[config.mk]
export PLATFORM = asap7
export DESIGN_NAME = mem_access_ctrl_flat
export DESIGN_NICKNAME = d
export VERILOG_FILES = /design/src/rtl/mem_access_ctrl_if.sv /design/src/rtl/mem_access_ctrl.sv /design/src/flat_wrapper.sv
export SDC_FILE = /design/constraint.sdc
export NUM_CORES = 1
export LEC_CHECK = 0
export ABC_CLOCK_PERIOD_IN_PS = 570
export BUFFER_PORTS_ARGS = -buffer_cell BUFx2_ASAP7_75t_R
export CAP_MARGIN = 30
export CORE_MARGIN = 0.5
export CORE_UTILIZATION = 57
export CORNER = TC
export DETAILED_ROUTE_END_ITERATION = 10
export GPL_TIMING_DRIVEN = 0
export PLACE_DENSITY = 0.95
export REMOVE_ABC_BUFFERS = 1
export SLEW_MARGIN = 0
export SYNTH_ARGS = -nofsm -noshare
export SYNTH_HDL_FRONTEND = slang
export SYNTH_SLANG_ARGS = --single-unit
[constraint.sdc]
# times in ps, capacitances in fF
create_clock -name clk -period 570 [get_ports clk]
set_clock_uncertainty 10 [all_clocks]
set_input_delay 114 -clock clk [delete_from_list [all_inputs] [get_ports clk]]
set_output_delay 114 -clock clk [all_outputs]
set_load 2 [all_outputs]
[src/rtl/mem_access_ctrl_if.sv]
// Request/response handshake plus the unified-memory bus for mem_access_ctrl.
// The slave modport is the controller's view; master is the requester/memory side.
interface mem_access_ctrl_if;
  logic        req_valid;
  logic        req_ready;
  logic        req_write;
  logic [2:0]  req_funct3;
  logic [31:0] req_addr;
  logic [31:0] req_wdata;
  logic        resp_valid;
  logic [31:0] resp_rdata;
  logic        resp_err;
  logic [31:0] address;
  logic [31:0] writeData;
  logic        memRead;
  logic        memWrite;
  logic [31:0] memData;

  modport slave (
    input  req_valid, req_write, req_funct3, req_addr, req_wdata, memData,
    output req_ready, resp_valid, resp_rdata, resp_err, address, writeData, memRead, memWrite
  );

  modport master (
    output req_valid, req_write, req_funct3, req_addr, req_wdata, memData,
    input  req_ready, resp_valid, resp_rdata, resp_err, address, writeData, memRead, memWrite
  );
endinterface

[src/rtl/mem_access_ctrl.sv]
// Load/store sequencer for a byte-addressed memory that always writes whole words.
// Sub-word stores fetch the old word first and merge; sub-word loads are extended here.
module mem_access_ctrl #(
  parameter int RD_WAIT = 0
) (
  input logic            clk,
  input logic            reset,
  mem_access_ctrl_if.slave bus
);

  localparam int WCW = (RD_WAIT > 0) ? $clog2(RD_WAIT + 1) : 1;

  typedef enum logic [1:0] {
    IDLE  = 2'd0,
    READ  = 2'd1,
    WRITE = 2'd2,
    RESP  = 2'd3
  } state_t;

  state_t      state_q, state_d;
  logic [WCW-1:0] wait_cnt_q, wait_cnt_d;
  logic        write_q, write_d;
  logic [2:0]  f3_q, f3_d;
  logic [15:0] wdata_q, wdata_d;
  logic        req_ready_q, req_ready_d;
  logic        resp_valid_q, resp_valid_d;
  logic [31:0] resp_rdata_q, resp_rdata_d;
  logic        resp_err_q, resp_err_d;
  logic [31:0] address_q, address_d;
  logic [31:0] write_data_q, write_data_d;
  logic        mem_read_q, mem_read_d;
  logic        mem_write_q, mem_write_d;

  // Funct3 values the controller can execute; everything else is answered with an error.
  function automatic logic is_legal(input logic wr, input logic [2:0] f3);
    logic ok;
    if (wr) begin
      ok = (f3 == 3'b000) || (f3 == 3'b001) || (f3 == 3'b010);
    end else begin
      ok = (f3 == 3'b000) || (f3 == 3'b001) || (f3 == 3'b010) ||
           (f3 == 3'b100) || (f3 == 3'b101);
    end
    return ok;
  endfunction

  // Sign/zero extension of the low byte/halfword of the fetched word.
  function automatic logic [31:0] fmt_load(input logic [2:0] f3, input logic [31:0] w);
    logic [31:0] r;
    case (f3)
      3'b000:  r = {{24{w[7]}}, w[7:0]};
      3'b001:  r = {{16{w[15]}}, w[15:0]};
      3'b010:  r = w;
      3'b100:  r = {24'h000000, w[7:0]};
      3'b101:  r = {16'h0000, w[15:0]};
      default: r = w;
    endcase
    return r;
  endfunction

  // Replace the low byte/halfword of the old word; the memory is little-endian.
  function automatic logic [31:0] merge_word(input logic [2:0] f3, input logic [31:0] old,
                                             input logic [15:0] wd);
    logic [31:0] r;
    case (f3)
      3'b000:  r = {old[31:8], wd[7:0]};
      3'b001:  r = {old[31:16], wd[15:0]};
      default: r = old;
    endcase
    return r;
  endfunction

  // Next-state and next-output logic; every output is taken from a flop.
  always_comb begin
    state_d      = state_q;
    wait_cnt_d   = wait_cnt_q;
    write_d      = write_q;
    f3_d         = f3_q;
    wdata_d      = wdata_q;
    req_ready_d  = req_ready_q;
    resp_valid_d = resp_valid_q;
    resp_rdata_d = resp_rdata_q;
    resp_err_d   = resp_err_q;
    address_d    = address_q;
    write_data_d = write_data_q;
    mem_read_d   = mem_read_q;
    mem_write_d  = mem_write_q;
    case (state_q)
      IDLE: begin
        if (bus.req_valid && req_ready_q) begin
          write_d     = bus.req_write;
          f3_d        = bus.req_funct3;
          wdata_d     = bus.req_wdata[15:0];
          req_ready_d = 1'b0;
          if (!is_legal(bus.req_write, bus.req_funct3)) begin
            // Answer immediately, memory untouched.
            state_d      = RESP;
            resp_valid_d = 1'b1;
            resp_err_d   = 1'b1;
          end else if (bus.req_write && (bus.req_funct3 == 3'b010)) begin
            state_d      = WRITE;
            mem_write_d  = 1'b1;
            address_d    = bus.req_addr;
            write_data_d = bus.req_wdata;
          end else begin
            // Loads and sub-word stores both need the current word.
            state_d    = READ;
            mem_read_d = 1'b1;
            address_d  = bus.req_addr;
            wait_cnt_d = WCW'(RD_WAIT);
          end
        end else begin
          state_d = IDLE;
        end
      end
      READ: begin
        if (wait_cnt_q == {WCW{1'b0}}) begin
          mem_read_d = 1'b0;
          if (write_q) begin
            state_d      = WRITE;
            mem_write_d  = 1'b1;
            write_data_d = merge_word(f3_q, bus.memData, wdata_q);
          end else begin
            state_d      = RESP;
            resp_valid_d = 1'b1;
            resp_err_d   = 1'b0;
            resp_rdata_d = fmt_load(f3_q, bus.memData);
          end
        end else begin
          wait_cnt_d = wait_cnt_q - WCW'(1);
        end
      end
      WRITE: begin
        mem_write_d  = 1'b0;
        state_d      = RESP;
        resp_valid_d = 1'b1;
        resp_err_d   = 1'b0;
      end
      RESP: begin
        resp_valid_d = 1'b0;
        state_d      = IDLE;
        req_ready_d  = 1'b1;
      end
      default: begin
        state_d      = IDLE;
        req_ready_d  = 1'b1;
        resp_valid_d = 1'b0;
        mem_read_d   = 1'b0;
        mem_write_d  = 1'b0;
      end
    endcase
  end

  // FSM state and registered outputs, with synchronous reset back to IDLE.
  always_ff @(posedge clk) begin
    if (reset) begin
      state_q      <= IDLE;
      wait_cnt_q   <= {WCW{1'b0}};
      write_q      <= 1'b0;
      f3_q         <= 3'b000;
      wdata_q      <= 16'h0000;
      req_ready_q  <= 1'b1;
      resp_valid_q <= 1'b0;
      resp_rdata_q <= 32'h0000_0000;
      resp_err_q   <= 1'b0;
      address_q    <= 32'h0000_0000;
      write_data_q <= 32'h0000_0000;
      mem_read_q   <= 1'b0;
      mem_write_q  <= 1'b0;
    end else begin
      state_q      <= state_d;
      wait_cnt_q   <= wait_cnt_d;
      write_q      <= write_d;
      f3_q         <= f3_d;
      wdata_q      <= wdata_d;
      req_ready_q  <= req_ready_d;
      resp_valid_q <= resp_valid_d;
      resp_rdata_q <= resp_rdata_d;
      resp_err_q   <= resp_err_d;
      address_q    <= address_d;
      write_data_q <= write_data_d;
      mem_read_q   <= mem_read_d;
      mem_write_q  <= mem_write_d;
    end
  end

  assign bus.req_ready  = req_ready_q;
  assign bus.resp_valid = resp_valid_q;
  assign bus.resp_rdata = resp_rdata_q;
  assign bus.resp_err   = resp_err_q;
  assign bus.address    = address_q;
  assign bus.writeData  = write_data_q;
  assign bus.memRead    = mem_read_q;
  assign bus.memWrite   = mem_write_q;

endmodule

[src/flat_wrapper.sv]
// flat-port wrapper written by rule: the top's interface ports become plain ports
module mem_access_ctrl_flat 
#(
  parameter int RD_WAIT = 0
)
  (clk, reset, bus_req_valid, bus_req_write, bus_req_funct3, bus_req_addr, bus_req_wdata, bus_memData, bus_req_ready, bus_resp_valid, bus_resp_rdata, bus_resp_err, bus_address, bus_writeData, bus_memRead, bus_memWrite);
  mem_access_ctrl_if bus_i ();
  input logic clk;
  input logic reset;
  input wire logic [$bits(bus_i.req_valid)-1:0] bus_req_valid;
  input wire logic [$bits(bus_i.req_write)-1:0] bus_req_write;
  input wire logic [$bits(bus_i.req_funct3)-1:0] bus_req_funct3;
  input wire logic [$bits(bus_i.req_addr)-1:0] bus_req_addr;
  input wire logic [$bits(bus_i.req_wdata)-1:0] bus_req_wdata;
  input wire logic [$bits(bus_i.memData)-1:0] bus_memData;
  output wire logic [$bits(bus_i.req_ready)-1:0] bus_req_ready;
  output wire logic [$bits(bus_i.resp_valid)-1:0] bus_resp_valid;
  output wire logic [$bits(bus_i.resp_rdata)-1:0] bus_resp_rdata;
  output wire logic [$bits(bus_i.resp_err)-1:0] bus_resp_err;
  output wire logic [$bits(bus_i.address)-1:0] bus_address;
  output wire logic [$bits(bus_i.writeData)-1:0] bus_writeData;
  output wire logic [$bits(bus_i.memRead)-1:0] bus_memRead;
  output wire logic [$bits(bus_i.memWrite)-1:0] bus_memWrite;
  assign bus_i.req_valid = bus_req_valid;
  assign bus_i.req_write = bus_req_write;
  assign bus_i.req_funct3 = bus_req_funct3;
  assign bus_i.req_addr = bus_req_addr;
  assign bus_i.req_wdata = bus_req_wdata;
  assign bus_i.memData = bus_memData;
  assign bus_req_ready = bus_i.req_ready;
  assign bus_resp_valid = bus_i.resp_valid;
  assign bus_resp_rdata = bus_i.resp_rdata;
  assign bus_resp_err = bus_i.resp_err;
  assign bus_address = bus_i.address;
  assign bus_writeData = bus_i.writeData;
  assign bus_memRead = bus_i.memRead;
  assign bus_memWrite = bus_i.memWrite;
  mem_access_ctrl #(.RD_WAIT(RD_WAIT)) u_core (.clk(clk), .reset(reset), .bus(bus_i));
endmodule
# [Word level (Yosys, flattened, before mapping)]
# Cells that the tools add are included.
[word_totals] register_bits=124 latchBits=0 ram_bits=0 mem_bits_ro=0 inputBits=103 output_inout_bits=101 wordCells=99 memories=0
[classes] add_sub_neg=1 n_mul=0 n_div=0 order_cmp=0 n_eq_ne=18 n_shift=0 muxes=43 n_bitwise=2 n_reduce_logical=22
[ops] op="2-to-1 mux 32 bit" n=5
[ops] op="case mux 32 bit (4 select lines)" n=1
[ops] op="case mux 32 bit (2 select lines)" n=1
[ops] op="case mux 16 bit (2 select lines)" n=1
[ops] op="2-to-1 mux 1 bit" n=24
[ops] op="== test 3 bit (second input constant)" n=4
[ops] op="AND reduction 6 bit" n=2
[ops] op="AND reduction 5 bit" n=2
[ops] op="2-to-1 mux 2 bit" n=4
[ops] op="!= test 2 x 1 -> 1 bit (second input constant)" n=4
[ops] op="!= test 2 bit (second input constant)" n=4
[ops] op="case mux 2 bit (4 select lines)" n=1
[ops] op="AND reduction 4 bit" n=2
[ops] op="== test 3 x 1 -> 1 bit (second input constant)" n=2
[ops] op="zero test 3 bit" n=2
[ops] op="case mux 1 bit (2 select lines)" n=3
[ops] op="case mux 1 bit (3 select lines)" n=2
[ops] op="AND reduction 3 bit" n=2
[ops] op="== test 2 bit (second input constant)" n=2
[ops] op="logical OR 1 bit" n=4
[ops] op="case mux 1 bit (4 select lines)" n=1
[ops] op="AND reduction 2 bit" n=2
[ops] op="nonzero test 2 bit" n=2
[ops] op="== test 3 x 2 -> 1 bit (second input constant)" n=1
[ops] op="6 further kinds" n=8

# [Depth between registers and ports, before layout]
# Gate-level depths: netlist (run 1).
[depth] word_depth=11 depth_mapped=8 mapped_depth_nobuf=5

# [Worst setup path before layout (run 1)]
# No wires, ideal clock.
[synth_timing] kind="input port to flip-flop" from="in bus_req_funct3[1]" to="reg u_core.write_data_q[26], in the netlist u_core.bus.writeData[26]" setup_time_ps=20.1 arrival_ps=272.6 required_time_ps=539.9 slack_ps=267.3 cell_stages=6 path_buffers=1 cell_sequence="INVx1 -> OR4x1 -> OA22x2 -> BUFx2 -> NAND2x1 -> OA211x2"
[synth_between] elab_chain_len=10 word_cells_on_any_way=16 classes_between="eq/ne: 6; mux: 3; reduce/logical: 7"
[synth_rtl] element="start, declared" line_no="flat_wrapper.sv:12" rtl="input wire logic [$bits(bus_i.req_funct3)-1:0] bus_req_funct3;"
[synth_rtl] element="== test 3 x 1 -> 1 bit or zero test 3 bit (tied branches)" line_no="mem_access_ctrl.sv:38, mem_access_ctrl.sv:40"
[synth_rtl] element="logical OR 1 bit (2 in series)" line_no="mem_access_ctrl.sv:38, mem_access_ctrl.sv:40"
[synth_rtl] element="logical OR 1 bit" line_no="mem_access_ctrl.sv:40" rtl="ok = (f3 == 3'b000) || (f3 == 3'b001) || (f3 == 3'b010) ||"
[synth_rtl] element="logical OR 1 bit" line_no="mem_access_ctrl.sv:41" rtl="(f3 == 3'b100) || (f3 == 3'b101);"
[synth_rtl] element="2-to-1 mux 1 bit" line_no="mem_access_ctrl.sv:37" rtl="if (wr) begin"
[synth_rtl] element="2-to-1 mux 1 bit" line_no="mem_access_ctrl.sv:89" rtl="if (bus.req_valid && req_ready_q) begin"
[synth_rtl] element="2-to-1 mux 1 bit" line_no="mem_access_ctrl.sv:87" rtl="case (state_q)"
[synth_rtl] element="!= test 2 x 1 -> 1 bit (no source line)"
[synth_rtl] element="AND reduction 6 bit (no source line) *"
[synth_rtl] element="end signal, assigned" line_no="mem_access_ctrl.sv:180" rtl="write_data_q <= write_data_d;"
[synth_rtl] element="end, declared" line_no="mem_access_ctrl.sv:30" rtl="logic [31:0] write_data_q, write_data_d;"
# Mark *: on every way between the ends. The rest lies on a longest branch, timed or not. The select of a mux whose other input is x is not followed.
# A chain may end at the register's enable or synchronous reset.

# [Final worst setup path (run 1)]
[layout_timing] from="reg u_core.state_q[1]" to="reg u_core.write_data_q[5], in the netlist u_core.bus.writeData[5]"
[layout_between] elab_chain_len=3 word_cells_on_any_way=10 classes_between="eq/ne: 6; mux: 1; reduce/logical: 3"
[layout_rtl] element="start, declared" line_no="mem_access_ctrl.sv:20" rtl="state_t state_q, state_d;"
[layout_rtl] element="start signal, assigned" line_no="mem_access_ctrl.sv:170" rtl="state_q <= state_d;"
[layout_rtl] element="== test 2 x 1 -> 1 bit or zero test 2 bit (tied branches)" line_no="mem_access_ctrl.sv:87"
[layout_rtl] element="!= test 2 bit (no source line), or another cell as far along"
[layout_rtl] element="AND reduction 6 bit (no source line)"
# Several ways; a longest one is shown, not always the timed one.

==> results of run 1 <==
per-layer routing:
| layer | vias up | part of all wire, % | wire length (µm) |
|---|---|---|---|
| M1 | 2561 | - | - |
| M5 | 0 | 3.2 | 54 |
| M3 | 481 | 46 | 789 |
| M6 | 0 | 0 | 0 |
| M2 | 3307 | 38 | 643 |
| M4 | 100 | 13 | 223 |
| M7 | - | 0 | 0 |
worst paths after layout:
path | from | depth (start not counted) | slack (ps) | end
min reg2reg | u_core.bus.resp_rdata[22] | 1 | 48 | u_core.bus.resp_rdata[22]
max | u_core.state_q[1] | 4 | 46 | u_core.bus.writeData[5]
max reg2reg | u_core.state_q[1] | 4 | 46 | u_core.bus.writeData[5]
min | u_core.bus.resp_rdata[22] | 1 | 48 | u_core.bus.resp_rdata[22]
sequential cells by signal, summed over array words and instances (netlist names):
name and count:
u_core.bus.address 32, u_core.bus.resp_rdata 32, u_core.bus.writeData 32, u_core.wdata_q 16, u_core.f3_q 3, u_core.state_q 2
u_core.bus.memRead 1, u_core.bus.memWrite 1, u_core.bus.req_ready 1, u_core.bus.resp_err 1, u_core.bus.resp_valid 1, u_core.write_q 1
power breakdown:
group / internal [mW] / total [mW] / switching, mW
clock: 0.165 / 0.266 / 0.101
sequential: 0.307 / 0.332 / 0.0250
combinational: 0.102 / 0.202 / 0.100
cell type report:
class / count / area [µm²] / area share [%]
clock buffer: 26 / 4.61 / 4.47
clock inverter: 5 / 0.365 / 0.354
inverter: 142 / 6.25 / 6.07
multi-input combinational: 358 / 37.1 / 36.0
sequential: 123 / 35.9 / 34.8
tap: 88 / 2.57 / 2.49
timing repair buffer: 209 / 16.2 / 15.7
cells in the final DEF, fill, tap and decap left out, types with 6 or more instances in the layout:
cell	netlist	routed
DFFHQNx1	123	123
AOI211x1	16	16
BUFx10	0	20
INVx1	141	140
AOI21x1	10	10
BUFx2	35	208
OA21x2	32	32
NOR2x1	8	8
AND3x1	26	26
AND2x2	10	10
INVx3	1	6
OA211x2	79	79
AO21x1	52	52
NAND2x1	98	97
AO221x1	16	16
repair_timing:
item	4_1_cts	5_1_grt
endpoints found under the setup margin	0	16
setup buffers	0	0
hold buffers	0	0
resized for setup	0	1
logic make-up after synthesis:
logic type | count (synthesis)
AND/OR/NAND/NOR | 150
AO/OA/AOI/OAI | 208
flip-flops | 123
buffers and inverters | 194
worst max-delay path, stage by stage (launching register included):
cell and delay [ps]:
DFFHQNx1 126, NAND2x2 118, OA22x2 148, NOR2x2 57
AO21x1 35
==> flow_summary.ini, run 1 <==
[detailed_routing]
vias_per_cell = 6.78
firstDrtPassIters = 6
drt-initial-drc-count = 158
avgRoutedWirePerCell_um = 1.80
drc = 0
wl_mm = 1.71
ant_nets = 0
vias = 6449

[cts]
htree_levels = 4
cts_made_buffers = 17
cts.sinks = 123
cts_max_path_buffers = 2
tritoncts = done
clk_pin_slew_ps = 14
insertion_delay_ps = 82
root_buffer = BUFx4

[timing]
relSlewSlack_pct = 15.5
finalHoldViolations = 0
min_period_ps = 524
fin_ws_ps = 46.3
fmaxAchievable_mhz = 1910
max_slew.worst_pin.slew_ps = 270
fin_hold_ws_ps = 48.1
rsz0062_at_grt = false
finalSetupViolCount = 0
fin_crit_sh_pct = 91.9
fin_setup_tns_ps = 0
slew_violations = 0

[yosys]
async_flop_share_pct = 0
synth_flop_cell = DFFHQNx1
syn_area_um2 = 83.7
synth_xor_area_share_pct = 0
ys_seq_area_share_pct = 42.9
synth.most_common_cell = INVx1
synth_compound_area_share_pct = 28.4
ys_ff_latch = 123
postSynthCellCount = 675
synthSimpleGateAreaFrac_pct = 15.9
synthTopCellsByArea = DFFHQNx1 (43%), OA211x2 (11%), NAND2x1 (10%)
synth_comb_area_leader = compound AO/OA/AOI/OAI gates
synth_area_leader_cell = DFFHQNx1
synth_common_cells = INVx1 (141), DFFHQNx1 (123), NAND2x1 (98), OA211x2 (79), AO21x1 (52)
synth_warnings = 1
synth_cell_types = 26
yosys.area_share.adder_pct = 0
avgSynthCellArea_um2 = 0.124
yosys.area.top_type_share_pct = 42.9

[critical_path]
start_kind = register
path_class = reg -> reg
crit_required_ps = 635
endpoint_kind = register
arrival_ps = 588
critPathMaxFanout = 58

[placed_design]
place_inst = 918
place_congestion = 0.568
dp_slack_ps = 5.74
place_area_um2 = 97.6
dp_hpwl_mm = 1.17
port_buffers = 203

[pwr]
total_power_mw = 0.800
power_density_nw_per_um2 = 7770
leakage_nw = 94.5
vdd_drop_max_mv = 2.43

[floorplan]
coreArea_um2 = 143
io_pins = 204
die_h_um = 13.1
initial_core_util_pct = 58.5
die_x_um = 13.1
fp.dieArea_um2 = 172
rows = 44

[grt]
grt_pass1_wl_mm = 2.74
use_m4_pct = 5.60
grt_max_degree = 65
grt_pass1_vias = 6017
grt_use_m3_pct = 22.3
grt_util_all_layers_pct = 12.1
grt_overflow = 0
grt_use_m2_pct = 27.8
grt.busiest_layer = M2

[layout]
drive_above_1_share_pct = 43.0
stdcell_count = 951
antenna-diode-count = 0
fill_cells = 702
final_cell_area_um2 = 103
fin_nets = 954
fin_util_pct = 72.0
syn2layout_area_growth_pct = 23.1

[min_path]
min_path_type = reg -> reg

[run_status]
status = complete, no violations

[flow_run]
maxCapViolCount = 0
Power figures use the tool's default switching activity.
==> run 2: changes to the inputs <==
--- a/config.mk
+++ b/config.mk
@@ -15,7 +15,8 @@
 export GPL_TIMING_DRIVEN = 0
 export PLACE_DENSITY = 0.95
 export REMOVE_ABC_BUFFERS = 1
-export SLEW_MARGIN = 0
+export SETUP_SLACK_MARGIN = 50.0
+export SLEW_MARGIN = 20
 export SYNTH_ARGS = -nofsm -noshare
 export SYNTH_HDL_FRONTEND = slang
 export SYNTH_SLANG_ARGS = --single-unit
==> run 2 against run 1 <==
Effect of this change: cell area grew 1.2%; non-clock buffer count grew 7; critical path depth grew 4; core utilization grew 0.85 points; first-iteration DRC count shrank 6.3%; maximum frequency grew 12%; flip-flop and latch count is the same; worst hold slack gained 0.28 ps.
==> flow_summary.ini, run 2 (synthesis results as in run 1) <==
[grt]
grt_overflow = 0
grt_pass1_wl_mm = 2.86
grt_max_degree = 38
grt_util_all_layers_pct = 12.6
grt_pass1_vias = 6210

[placed_design]
place_congestion = 0.568
place_area_um2 = 98.9
port_buffers = 203
place_inst = 927
dp_hpwl_mm = 1.23

[detailed_routing]
m3_length_um = 820
drt-initial-drc-count = 148
vias_per_cell = 6.84
ant_nets = 0
firstDrtPassIters = 4
drc = 0
avgRoutedWirePerCell_um = 1.85
wl_mm = 1.78
vias = 6561
wl_m2_um = 680
wl_m4_um = 216

[layout]
syn2layout_area_growth_pct = 24.5
fill_cells = 682
seqCellArea_um2 = 35.9
multi_input_area_um2 = 37.2
final_common_cell = BUFx2
layout_common_cells = BUFx2 (206), INVx1 (140), DFFHQNx1 (123), NAND2x1 (98), OA211x2 (79)
fin_nets = 962
antenna-diode-count = 0
final_cell_area_um2 = 104
drive_above_1_share_pct = 43.4
stdcell_count = 959

[critical_path]
slowest_delay_ps = 134
path_cells = NAND2x1 -> OR3x1 -> OR2x2 -> BUFx10 -> BUFx12 -> BUFx6f -> NAND2x1 -> OA211x2
endpoint_kind = register
crit_family = simple AND/OR/NAND/NOR gates
critPathMaxFanout = 25
rrSetupSlack_ps = 101
start_kind = register
worstReg2RegStart = u_core.state_q[1]
path_buf_inv = 3
cpMostUsedCell = NAND2x1
ff2ff_path_depth = 8
arrival_ps = 527
slowest_stage = DFFHQNx1
crit_required_ps = 627
path_class = reg -> reg
r2r-end = u_core.bus.address[5]

[cts]
clk_pin_slew_ps = 15
cts.sinks = 123
tritoncts = done
cts_max_path_buffers = 2
root_buffer = BUFx4
cts_made_buffers = 17
postCtsHoldBufs = 0
insertion_delay_ps = 82
post-cts-setup-buffer-count = 0
cts_resized = 0
htree_levels = 4

[pwr]
total_power_mw = 0.812
leakage_nw = 96.9
vdd_drop_max_mv = 2.59
power_density_nw_per_um2 = 7790

[flow_run]
maxCapViolCount = 0

[timing]
fmaxAchievable_mhz = 2130
min_period_ps = 469
fin_crit_sh_pct = 82.4
slew_violations = 0
relSlewSlack_pct = 35.9
finalHoldViolations = 0
fin_hold_ws_ps = 48.3
max_slew.worst_pin.slew_ps = 205
rsz0062_at_grt = false
finalSetupViolCount = 0

[floorplan]
io_pins = 204
fp.dieArea_um2 = 172
die_x_um = 13.1
rows = 44
die_h_um = 13.1
coreArea_um2 = 143
initial_core_util_pct = 58.5

[min_path]
hold_path_depth = 1
min_from = u_core.bus.resp_rdata[24]
holdPathEnd = u_core.bus.resp_rdata[24]
min_path_type = reg -> reg

[run_status]
status = complete, no violations
==> run 2: cell count changes in the layout (fill, tap and decap cells not counted), sizes merged <==
cell,previous run,this run
BUF,235,243
INV,147,146
OA22,2,3
==> run 2: how the worst max path moves through the flow <==
stage	start	endpoint	slack, ps	cells past startpoint
global placement	reset	u_core.bus.address[12]	-39	3
detailed placement	u_core.state_q[1]	u_core.bus.writeData[4]	46	6
global route	u_core.state_q[1]	u_core.bus.address[27]	87	8
finish	u_core.state_q[1]	u_core.bus.address[5]	101	8
CTS	u_core.state_q[1]	u_core.bus.address[23]	105	8
floorplan	u_core.state_q[1]	u_core.bus.address[0]	45	4
==> run 2: layer usage <==
| metal | up-vias | GRT usage (%) | part of all wire, % |
|---|---|---|---|
| M5 | 2 | 3.83 | 3.4 |
| M1 | 2580 | - | - |
| M3 | 486 | 23.4 | 46 |
| M6 | 0 | 0 | 0 |
| M7 | - | 0 | 0 |
| M4 | 108 | 5.60 | 12 |
| M2 | 3385 | 29.1 | 38 |
==> run 2: power breakdown <==
part / switching (mW) / internal (mW) / total (mW)
Combinational: 0.102 / 0.104 / 0.206
Sequential: 0.0251 / 0.307 / 0.332
Clock: 0.103 / 0.171 / 0.273
Total: 0.230 / 0.582 / 0.812
==> run 2: cell type report <==
class | count | area share, %
multi-input cells | 359 | 35.7
flip-flops and latches | 123 | 34.4
repair buffers | 216 | 16.5
inverters | 142 | 6.00
clock buffers | 27 | 4.62
well taps | 88 | 2.46
clock inverters | 4 | 0.280
==> run 2: worst register-to-register path: cells and delay by family, from the launching register on <==
kind	cells	stage delay [ps]
and+or+nand+nor	4	176
DFF	1	134
buffers and inverters	3	107
AOI/OAI and AO/OA	1	28
==> run 2: metrics by stage <==
stage          setup WS (ps)  util [%]  setup TNS, ps
2_1_floorplan           45.2         -              0
3_3_place_gp           -39.0      67.5          -3385
3_5_place_dp            45.6      69.2              0
4_1_cts                  105      72.8              0
5_1_grt                 87.4      72.8              0
6_report                 101      72.8              0
